$ cat src/rtl/rr_mux_pipe_if.sv
// Valid/ready bundle between N producers, the rr_mux_pipe merge point and one consumer.
// The master drives the producer and consumer side. The slave is the merge block itself.
interface rr_mux_pipe_if #(
    parameter int WIDTH    = 32,
    parameter int CHANNELS = 4
);
    localparam int SELW = $clog2(CHANNELS);

    logic                      mode;
    logic [SELW-1:0]           sel;
    logic [CHANNELS-1:0]       in_valid;
    logic [CHANNELS-1:0]       in_ready;
    logic [CHANNELS*WIDTH-1:0] in_data;
    logic                      out_valid;
    logic                      out_ready;
    logic [WIDTH-1:0]          out_data;
    logic [SELW-1:0]           out_ch;

    modport master (
        output mode, sel, in_valid, in_data, out_ready,
        input  in_ready, out_valid, out_data, out_ch
    );

    modport slave (
        input  mode, sel, in_valid, in_data, out_ready,
        output in_ready, out_valid, out_data, out_ch
    );
endinterface

$ cat src/rtl/rr_mux_pipe.sv
// rr_mux_pipe: N-to-1 valid/ready merge with a single registered output stage.
// mode=0 arbitrates round-robin from ptr; mode=1 steers from channel sel.
module rr_mux_pipe #(
    parameter int WIDTH    = 32,
    parameter int CHANNELS = 4
) (
    input  logic         clk,
    input  logic         rst,
    rr_mux_pipe_if.slave bus
);
    localparam int SELW = $clog2(CHANNELS);
    localparam int NPAD = 1 << SELW;

    logic [SELW-1:0]     ptr;
    logic [SELW-1:0]     ptr_next;
    logic [SELW-1:0]     g;
    logic [SELW-1:0]     rr_idx;
    logic                grant;
    logic                load;
    logic                take;
    logic [NPAD-1:0]     valid_pad;
    logic [CHANNELS-1:0] ready_c;
    logic [WIDTH-1:0]    g_data;
    logic                out_valid_q;
    logic [WIDTH-1:0]    out_data_q;
    logic [SELW-1:0]     out_ch_q;

    // Zero padding up to 2**SELW makes any sel >= CHANNELS see an idle channel.
    assign valid_pad = NPAD'(bus.in_valid);

    // NOTE: every signal written in always_comb gets a default first, so no latch is inferred.
    always_comb begin
        grant  = 1'b0;
        g      = '0;
        rr_idx = '0;
        if (bus.mode) begin
            grant = valid_pad[bus.sel];
            g     = bus.sel;
        end else begin
            for (int i = 0; i < CHANNELS; i++) begin
                rr_idx = (int'(ptr) + i >= CHANNELS) ? SELW'(int'(ptr) + i - CHANNELS)
                                                     : SELW'(int'(ptr) + i);
                if (!grant && valid_pad[rr_idx]) begin
                    grant = 1'b1;
                    g     = rr_idx;
                end
            end
        end
    end

    assign load = !out_valid_q || bus.out_ready;
    assign take = grant && load && !rst;

    always_comb begin
        ready_c = '0;
        g_data  = '0;
        for (int k = 0; k < CHANNELS; k++) begin
            ready_c[k] = take && (g == SELW'(k));
            if (g == SELW'(k)) begin
                g_data = bus.in_data[k*WIDTH +: WIDTH];
            end
        end
    end

    // Explicit wrap keeps non power-of-two channel counts inside 0..CHANNELS-1.
    assign ptr_next = (g == SELW'(CHANNELS - 1)) ? '0 : g + SELW'(1);

    // NOTE: sequential state uses non-blocking assignments so every register samples pre-edge values.
    always_ff @(posedge clk) begin
        if (rst) begin
            out_valid_q <= 1'b0;
            out_data_q  <= '0;
            out_ch_q    <= '0;
            ptr         <= '0;
        end else if (take) begin
            out_valid_q <= 1'b1;
            out_data_q  <= g_data;
            out_ch_q    <= g;
            if (!bus.mode) begin
                ptr <= ptr_next;
            end
        end else if (bus.out_ready) begin
            out_valid_q <= 1'b0;
        end
    end

    assign bus.in_ready  = ready_c;
    assign bus.out_valid = out_valid_q;
    assign bus.out_data  = out_data_q;
    assign bus.out_ch    = out_ch_q;
endmodule

$ cat src/flat_wrapper.sv
// flat-port wrapper written by rule: the top's interface ports become plain ports
module rr_mux_pipe_flat 
#(
    parameter int WIDTH    = 32,
    parameter int CHANNELS = 4
)
  (clk, rst, bus_mode, bus_sel, bus_in_valid, bus_in_data, bus_out_ready, bus_in_ready, bus_out_valid, bus_out_data, bus_out_ch);
  rr_mux_pipe_if #(.WIDTH(WIDTH), .CHANNELS(CHANNELS)) bus_i ();
  input  logic clk;
  input  logic rst;
  input wire logic [$bits(bus_i.mode)-1:0] bus_mode;
  input wire logic [$bits(bus_i.sel)-1:0] bus_sel;
  input wire logic [$bits(bus_i.in_valid)-1:0] bus_in_valid;
  input wire logic [$bits(bus_i.in_data)-1:0] bus_in_data;
  input wire logic [$bits(bus_i.out_ready)-1:0] bus_out_ready;
  output wire logic [$bits(bus_i.in_ready)-1:0] bus_in_ready;
  output wire logic [$bits(bus_i.out_valid)-1:0] bus_out_valid;
  output wire logic [$bits(bus_i.out_data)-1:0] bus_out_data;
  output wire logic [$bits(bus_i.out_ch)-1:0] bus_out_ch;
  assign bus_i.mode = bus_mode;
  assign bus_i.sel = bus_sel;
  assign bus_i.in_valid = bus_in_valid;
  assign bus_i.in_data = bus_in_data;
  assign bus_i.out_ready = bus_out_ready;
  assign bus_in_ready = bus_i.in_ready;
  assign bus_out_valid = bus_i.out_valid;
  assign bus_out_data = bus_i.out_data;
  assign bus_out_ch = bus_i.out_ch;
  rr_mux_pipe #(.WIDTH(WIDTH), .CHANNELS(CHANNELS)) u_core (.clk(clk), .rst(rst), .bus(bus_i));
endmodule
$ cat config.mk
export PLATFORM = ihp-sg13g2
export DESIGN_NAME = rr_mux_pipe_flat
export DESIGN_NICKNAME = d
export VERILOG_FILES = /design/src/rtl/rr_mux_pipe_if.sv /design/src/rtl/rr_mux_pipe.sv /design/src/flat_wrapper.sv
export SDC_FILE = /design/constraint.sdc
export NUM_CORES = 1
export LEC_CHECK = 0
export BUFFER_PORTS_ARGS = -buffer_cell sg13g2_buf_2
export CAP_MARGIN = 30
export CORE_UTILIZATION = 46
export CTS_BUF_LIST = sg13g2_buf_8
export DETAILED_ROUTE_END_ITERATION = 6
export PLACE_DENSITY = 0.81
export SLEW_MARGIN = 20
export SYNTH_ARGS = -nofsm -noshare
export SYNTH_HDL_FRONTEND = slang
export SYNTH_SLANG_ARGS = --single-unit
$ cat constraint.sdc
create_clock -name clk -period 1.6 [get_ports clk]
set_input_delay 0 -clock clk [delete_from_list [all_inputs] [get_ports clk]]
set_output_delay 0 -clock clk [all_outputs]
set_load 0.005 [all_outputs]
==> results.md, run 1 <==
- Pwr Density: 391 nW/µm²
- Top_reg_cell synth: dfrbpq_1
- Setup Buffers After CTS: 0
- Metal3 WL: 5760 µm
- Post-CTS Resized: 0
- Initial Util: 47.2%
- Clock sinks: 37
- Final setup vio count: 0
- Top delay family on crit path: buffers and inverters
- First-pass GRT wire length: 19200 µm
- Ports: 177
- Worst hold path class: input port to flip-flop
- Cts bufs inserted: 9
- Core Region: 9770 µm²
- Die area: 18200 µm²
- Final hold violation count: 0
- DRC Markers: 0
- Fill count: 499
- Most frequent cells in the layout: buf_2 (182), mux2_1 (67), a21oi_1 (38), dfrbpq_1 (37), tiehi (37)
- Yosys top cell by area: dfrbpq_1
- Worst clock skew: 0.00184 ns
- Final net count: 649
- CTS tree: done
- Initial antenna violation count: 0
- DR vias: 2703
- TNS Setup: 0 ns
- Mapped Area: 4600 µm²
- Max IR drop VDD: 5150 µV
- Critical Setup Path Class: flip-flop to flip-flop
- CTS root buf: buf_8
- Leak: 233 nW
- Routed wl Metal4: 226 µm
- Share of the synthesized area in the top cell type: 39.4%
- GP Congestion: 0.598
- Layout cell share with drive strength beyond 1: 37.5%
- Post-DRT Antenna Nets: 0
- Die W: 135 µm
- Most common cell after layout, fill and taps aside: buf_2
- Ys Warns: 1
- Critical Path Max Stage Delay: 0.24 ns
- CTS hold repair buffers: 0
- Post-synthesis xor/xnor area fraction: 0%
- Largest net degree at the start of global routing: 9
- Worst path cell trace: inv_1 > a21o_1 > a221oi_1 > buf_2 > buf_1 > mux2_1 > a22oi_1 > a21oi_1
- Port Buffers: 176
- Mux cell area share after synthesis: 26.4%
- Actual slew at the worst max-slew pin: 0.235 ns
- WP data arrival: 1.47 ns
- Flops & latches, synth: 37
- Post-Route WL: 12900 µm
- Outcome: completed
- TritonRoute pass-1 iters: 4
- Startpoint Class: flip-flop
- MaxCap Viol Count: 0
- Seq/Total Area, Yosys: 39.4%
- RSZ-0062 raised after global routing: false
- Cells after synthesis: 271
- H-tree levels: 3
- Area Overhead vs Synth: 46.1%
- Initial DRC count: 118
- Top cells by area, synth: dfrbpq_1 (39%), mux2_1 (26%), a22oi_1 (7.5%)
- Clock latency at the later pin of the worst-skew pair: 0.17 ns
- Max Used Layer: Metal4
- Max Slew Vio Count: 0
- FMAX: 699 MHz
- WL Metal2: 6920 µm
- Post-synthesis cell type count: 24
- Critical Path End Type: flip-flop
- Max-fanout violation count: 0
- Clock transition at path regs: 0.03 ns
- Compound-Gate Fraction of Synth Area: 16.8%
- Total gr overflow: 0
- DR vias/cell: 5.28
- Hpwl dp: 11200 µm
- Worst-case clock buffer depth: 2
- Buf+Inv Stages, Crit Path: 3
- Final worst slack: 0.170 ns
- Critical Path RT: 1.64 ns
- Drt wl/cell: 25.2 µm
- Chip height: 135 µm
- Number of core rows: 26
- Slowest-stage cell, CP: buf_1
- Pre-CTS setup slack: 0.172 ns
- N_taps: 0
- Fin crit period: 1.43 ns
- Tcrit/Tclk final: 89.4%
- Mapped Avg Cell Area: 17.0 µm²
- Hold WS: 0.0468 ns
- Vias in the first global route: 2933
- Relative max-transition margin: 90.6%
- Ant diodes: 0
- Total track usage: 9.49%
- Worst-path maximum fanout: 8
- Largest family of logic cells by synthesized area: multiplexers
- Simple-Gate Fraction of Synth Area: 10.9%
==> flip-flops by register name (all words and copies together) (netlist names) <==
name and count:
u_core.bus.out_data 32, u_core.ptr 2, u_core.bus.out_ch 2, u_core.bus.out_valid 1
==> cells in the mapped netlist, drive strengths merged, types with 2 or more instances <==
cell type  instances
or2                2
a22oi             32
buf               24
nand2             36
and2               4
nand4              2
or4                2
a21oi             39
a221oi             3
nor2b              5
inv                4
nor2               6
mux2              67
dfrbpq            37
nand2b             3
==> cell families after synthesis <==
group           Yosys count
simple gates             62
other cells               1
buf+inv                  28
mux                      67
flops                    37
compound gates           76
==> power by group <==
group	switching, mW	internal [mW]	total, mW
clock	0.246	0.418	0.664
combinational	0.251	0.334	0.586
sequential	0.0251	1.36	1.38
==> routing by layer <==
| metal | up-vias | global-route usage, % |
|---|---|---|
| Metal5 | - | 0 |
| Metal2 | 1196 | 23.6 |
| Metal4 | 0 | 0.104 |
| Metal3 | 43 | 15.2 |
| Metal1 | 1464 | - |
==> worst min-delay path, delay by kind of cell <==
| kind | cells | cell delay, ns |
|---|---|---|
| and+or+nand+nor | 1 | 0.07 |
| buffers and inverters | 2 | 0.11 |
==> through the flow <==
step | utilization (%) | total power, mW | std cells | area, µm²
finish | 68.9 | 2.63 | 512 | 6730
global route | 68.9 | 2.75 | 512 | 6730
CTS | 68.9 | 2.65 | 512 | 6730
detailed placement | 66.5 | 1.98 | 500 | 6500
global placement | 66.5 | 1.96 | 500 | 6500
floorplan | - | 1.74 | 307 | 4870
==> worst paths after layout <==
path / startpoint / end / slack (ns) / depth (start not counted)
worst min-delay path: rst / u_core.bus.out_ch[1] / 0.05 / 3
worst max-delay path: u_core.ptr[0] / u_core.bus.out_data[21] / 0.17 / 8
worst max register to register: u_core.ptr[0] / u_core.bus.out_data[21] / 0.17 / 8
worst min register to register: u_core.bus.out_data[24] / u_core.bus.out_data[24] / 0.29 / 2
==> final cells by class <==
type / instances / area [µm²] / area share (%)
Sequential cell: 37 / 1810 / 26.9
Tie cell: 37 / 269 / 3.99
Clock buffer: 9 / 212 / 3.16
Multi-Input combinational cell: 205 / 2490 / 37.0
Inverter: 4 / 21.8 / 0.324
Timing Repair Buffer: 217 / 1910 / 28.3
Clock inverter: 3 / 16.3 / 0.243
No activity file was read; power rests on OpenSTA's default activity.
==> inputs of run 2 (changes only) <==
- SETUP_SLACK_MARGIN: unset -> 0.5
==> results.md, run 2 (same netlist as run 1, synthesis figures left out) <==
- Outcome: completed
- Leak: 207 nW
- Sw Share: 20.6%
- Fin crit period: 1.32 ns
- Final net count: 678
- GP Congestion: 0.583
- Critical Setup Path Class: flip-flop to flip-flop
- DRC Markers: 0
- Switch Pwr: 0.590 mW
- Vias in the first global route: 2993
- Worst-case clock buffer depth: 2
- Pwr Density: 378 nW/µm²
- Chip height: 135 µm
- Layout cell share with drive strength beyond 1: 44.4%
- MaxCap Viol Count: 0
- Post-Route WL: 14700 µm
- Max Slew Vio Count: 0
- RSZ-0062 raised after global routing: true
- CTS tree: done
- Initial DRC count: 213
- H-tree levels: 3
- Initial Util: 47.2%
- Actual slew at the worst max-slew pin: 0.170 ns
- Total gr overflow: 0
- Number of core rows: 26
- Ant diodes: 0
- Max reg flops: 32
- Slowest-stage cell, CP: dfrbpq_2
- Relative max-transition margin: 93.2%
- Post-DRT Antenna Nets: 0
- Worst-path maximum fanout: 7
- DR vias/cell: 5.58
- N_taps: 0
- Initial antenna violation count: 0
- Critical Path RT: 1.64 ns
- FMAX: 760 MHz
- Buf+Inv Stages, Crit Path: 4
- Critical Path End Type: flip-flop
- TritonRoute pass-1 iters: 4
- Port Buffers: 176
- Final core occ: 77.8%
- Final setup vio count: 0
- Clock transition at path regs: 0.03 ns
- Area Overhead vs Synth: 65.0%
- Clock latency at the later pin of the worst-skew pair: 0.17 ns
- Drt wl/cell: 27.2 µm
- Die W: 135 µm
- Hpwl dp: 11000 µm
- Max-fanout violation count: 0
- Total track usage: 10.0%
- First-pass GRT wire length: 20200 µm
- DR vias: 3019
- CTS root buf: buf_8
- WP data arrival: 1.36 ns
- Clock power frac: 23.6%
- Tcrit/Tclk final: 82.3%
- Critical Path Max Stage Delay: 0.19 ns
- Ports: 177
- Sequential power share: 48.2%
- Worst hold path class: input port to flip-flop
- Die area: 18200 µm²
- Startpoint Class: flip-flop
- Share of power burned in combinational logic: 28.2%
- TNS Setup: 0 ns
- Worst clock skew: 0.00425 ns
- Clock sinks: 37
- Most frequent cells in the layout: buf_2 (192), mux2_1 (67), tiehi (37), nand2_1 (35), dfrbpq_1 (35)
- Int Pwr: 2.28 mW
- Cts bufs inserted: 9
- Most common cell after layout, fill and taps aside: buf_2
- Core Region: 9770 µm²
- Largest net degree at the start of global routing: 9
- Max IR drop VDD: 3390 µV
- Top delay family on crit path: compound AO/OA/AOI/OAI gates
- Final hold violation count: 0
- Worst path cell trace: inv_4 > a21o_1 > a221oi_1 > buf_2 > buf_8 > buf_16 > mux2_1 > a22oi_1 > a21oi_1
run 2: cell count changes in the layout (fill, tap and decap cells not counted), sizes merged:
cell,before,now
buf,226,255
run 2: tightest hold or removal path: cells and delay by family:
| kind | cells | cell delay, ns |
|---|---|---|
| buf+inv | 2 | 0.12 |
| simple gates | 1 | 0.08 |
run 2: power groups by stage:
stage	combinational [mW]	clock, mW	sequential (mW)
finish	0.810	0.676	1.38
global placement	0.568	0	1.39
global route	0.865	0.726	1.39
floorplan	0.380	0	1.39
CTS	0.692	0.687	1.38
detailed placement	0.581	0	1.39
run 2: final timing paths:
| check | from | to | slack [ns] | cells past startpoint |
|---|---|---|---|---|
| min | rst | u_core.bus.out_ch[1] | 0.06 | 3 |
| max | u_core.ptr[0] | u_core.bus.out_data[26] | 0.28 | 9 |
| min reg2reg | u_core.bus.out_data[29] | u_core.bus.out_data[29] | 0.30 | 2 |
| max reg2reg | u_core.ptr[0] | u_core.bus.out_data[26] | 0.28 | 9 |
run 2: routing by layer:
metal | up-vias | wire [µm] | GRT usage [%]
Metal1 | 1523 | - | -
Metal2 | 1371 | 8490 | 27.2
Metal3 | 125 | 5550 | 14.1
Metal4 | 0 | 696 | 0.337
Metal5 | - | 0 | 0
run 2: per-stage QoR:
step           setup WS, ns  power, mW  instances  hold WS, ns  cell area, µm²
3_5_place_dp          0.138       1.97        493        0.222            6470
3_3_place_gp          0.173       1.96        493        0.220            6470
5_1_grt               0.208       2.98        541       0.0586            7600
4_1_cts               0.304       2.76        525       0.0390            7170
6_report              0.284       2.87        541       0.0635            7600
2_1_floorplan         0.462       1.77        307        0.142            4980
run 2: what timing repair did:
action | CTS | global route
endpoints found under the setup margin | 39 | 40
setup buffers | 20 | 16
hold buffers | 0 | 0
pin swaps | 26 | 30
gates resized for setup | 55 | 31
endpoints found under the hold margin | 0 | 0
run 2: layout make-up:
cell class,count,area [µm²]
timing repair buffer,246,2730
fill,419,2170
inverter,4,27.2
multi-input combinational,205,2530
sequential,37,1820
clock inverter,3,16.3
clock buffer,9,212
tie,37,269
==> inputs of run 3 (changes only) <==
- ABC_AREA: unset -> 1
- CORE_UTILIZATION: 46 -> 45
- PLACE_DENSITY: 0.81 -> 0.78
- clock period: 1.6 -> 1.2 ns (I/O delays scaled with it)
==> results.md, run 3 <==
- TritonRoute pass-1 iters: 4
- Max IR drop VDD: 8500 µV
- Area Overhead vs Synth: 56.4%
- Final net count: 909
- DR vias: 4177
- RSZ-0062 raised after global routing: true
- Share of the synthesized area in the top cell type: 31.5%
- Die W: 148 µm
- R2R depth: 17
- Max-fanout violation count: 0
- Layout cell share with drive strength beyond 1: 45.6%
- Mapped Area: 5760 µm²
- Worst hold path class: input port to flip-flop
- TNS Setup: -16.11 ns
- Critical Setup Path Class: flip-flop to flip-flop
- DR vias/cell: 5.38
- Hold WS: 0.00875 ns
- Clock sinks: 37
- Critical Path RT: 1.26 ns
- Ports: 177
- FF+latch area: 1820 µm²
- Total track usage: 11.1%
- Most common cell after layout, fill and taps aside: buf_2
- MaxCap Viol Count: 0
- Critical R2R Launch: u_core.ptr[0]
- Post-DRT Antenna Nets: 0
- Max reg flops: 32
- Fill count: 612
- Fin crit period: 1.68 ns
- R2R Setup Slk: -0.48 ns
- CTS root buf: buf_8
- Number of core rows: 29
- Port Buffers: 176
- Area taken by multi-input logic gates: 3480 µm²
- Post-route non-filler standard cell count: 776
- Mapped Avg Cell Area: 12.1 µm²
- Ys Warns: 1
- Top_reg_cell synth: dfrbpq_1
- Largest net degree at the start of global routing: 9
- Initial Util: 46.6%
- Critical Path End Type: flip-flop
- Final setup vio count: 41
- Max Used Layer: Metal4
- CTS tree: done
- Total gr overflow: 0
- Pwr Density: 498 nW/µm²
- Tcrit/Tclk final: 140%
- WL Metal2: 10000 µm
- Relative max-transition margin: 92.3%
- Clock latency at the later pin of the worst-skew pair: 0.17 ns
- Final hold violation count: 0
- Yosys top cell by area: dfrbpq_1
- Final core occ: 72.9%
- Worst clock skew: 0.00228 ns
- Final worst slack: -0.478 ns
- Top cells by area, synth: dfrbpq_1 (31%), nand3_1 (15%), nor2b_1 (9.9%)
- First-pass GRT wire length: 27600 µm
- Failing checks: setup timing
- N_taps: 0
- Actual slew at the worst max-slew pin: 0.192 ns
- GP Congestion: 0.603
- Outcome: finished with violations
- Cell with the most instances after synthesis: nand3_1
- Flops & latches, synth: 37
- Drt wl/cell: 24.3 µm
- Worst-case clock buffer depth: 2
- Hold-critical path depth: 2
- Placed insts: 732
- Most frequent cells in the layout: buf_2 (197), nand3_1 (94), inv_1 (50), buf_1 (50), nand2_1 (46)
- Routed wl Metal4: 1230 µm
- Seq/Total Area, Yosys: 31.5%
- Core Region: 12400 µm²
- Ant diodes: 0
- Chip height: 148 µm
- Cts bufs inserted: 9
- Leak: 283 nW
- Metal3 WL: 7630 µm
- WP data arrival: 1.74 ns
- Commonest cells in the netlist: nand3_1 (94), nand2_1 (78), nor2b_1 (63)
- Initial antenna violation count: 0
- DRC Markers: 0
- Worst-path maximum fanout: 6
- Die area: 21900 µm²
- Post-Route WL: 18900 µm
- Startpoint Class: flip-flop
- HP Start: rst
- H-tree levels: 3
- Hpwl dp: 15100 µm
- FMAX: 596 MHz
- Clock transition at path regs: 0.03 ns
- Cells after synthesis: 477
- Vias in the first global route: 4141
- Initial DRC count: 303
- Hold Path End: u_core.ptr[0]
- Max Slew Vio Count: 0
- Post-synthesis cell type count: 26
- R2R Path End: u_core.ptr[1]
[run 3: report_power, final]
group          internal, mW  total (mW)  switching [mW]
logic                 0.869        1.68           0.807
registers              1.83        1.87          0.0433
clock network         0.568       0.938           0.370
total                  3.27        4.49            1.22
[run 3: how the worst max path moves through the flow]
stage | startpoint | to | slack (ns) | depth (start not counted)
floorplan | u_core.ptr[0] | u_core.bus.out_data[12] | -0.16 | 16
global placement | u_core.ptr[0] | u_core.bus.out_data[7] | -0.30 | 15
detailed placement | u_core.ptr[0] | u_core.bus.out_data[7] | -0.42 | 16
CTS | u_core.ptr[0] | u_core.bus.out_data[22] | -0.36 | 15
global route | u_core.ptr[0] | u_core.ptr[1] | -0.58 | 17
finish | u_core.ptr[0] | u_core.ptr[1] | -0.48 | 17
[run 3: repair_timing]
action / in CTS / in global routing
hold buffers: 2 / 0
setup buffers: 15 / 11
gates resized for setup: 51 / 30
endpoints found under the setup margin: 41 / 41
endpoints found under the hold margin: 1 / 0
pin swaps: 13 / 20
[run 3: logic make-up (layout without fill, tap and decap cells)]
group	count (synthesis)	in the layout	share of synthesized area [%]
compound gates	56	56	9.83
xor+xnor	2	2	0.504
simple gates	298	298	45.2
buf+inv	83	346	12.9
other cells	1	37	0.126
flops	37	37	31.5
[run 3: final cells by class]
| type | count | area share, % |
|---|---|---|
| multi-input cells | 356 | 38.6 |
| repair buffers | 281 | 32.2 |
| flip-flops and latches | 37 | 20.2 |
| inverters | 49 | 3.24 |
| tie cells | 37 | 2.98 |
| clock buffers | 9 | 2.36 |
| clock inverters | 7 | 0.423 |
[run 3: metrics by stage]
step / area (µm²) / setup slack, ns / power (mW)
finish: 9010 / -0.478 / 4.49
global route: 9010 / -0.584 / 4.71
CTS: 8760 / -0.358 / 4.36
detailed placement: 8120 / -0.419 / 3.27
global placement: 8120 / -0.302 / 3.23
floorplan: 6210 / -0.158 / 2.73
[run 3: worst max-delay path: stages (launching register included)]
cell      delay [ns]
dfrbpq_2        0.21
buf_8           0.09
inv_8           0.03
nand2_1         0.04
nand2_2         0.07
nor2_2          0.09
nor2_2          0.05
nand2_1         0.04
nand3_1         0.13
nand3_1         0.09
nand2_2         0.13
nor2_2          0.14
buf_2           0.13
buf_8           0.09
buf_1           0.09
nor2_2          0.03
a22oi_1         0.07
nor2_1          0.04
[run 3: layer usage]
layer | vias up | GRT usage [%]
Metal5 | - | 0
Metal4 | 0 | 0.504
Metal3 | 185 | 16.4
Metal2 | 1876 | 29.3
Metal1 | 2116 | -
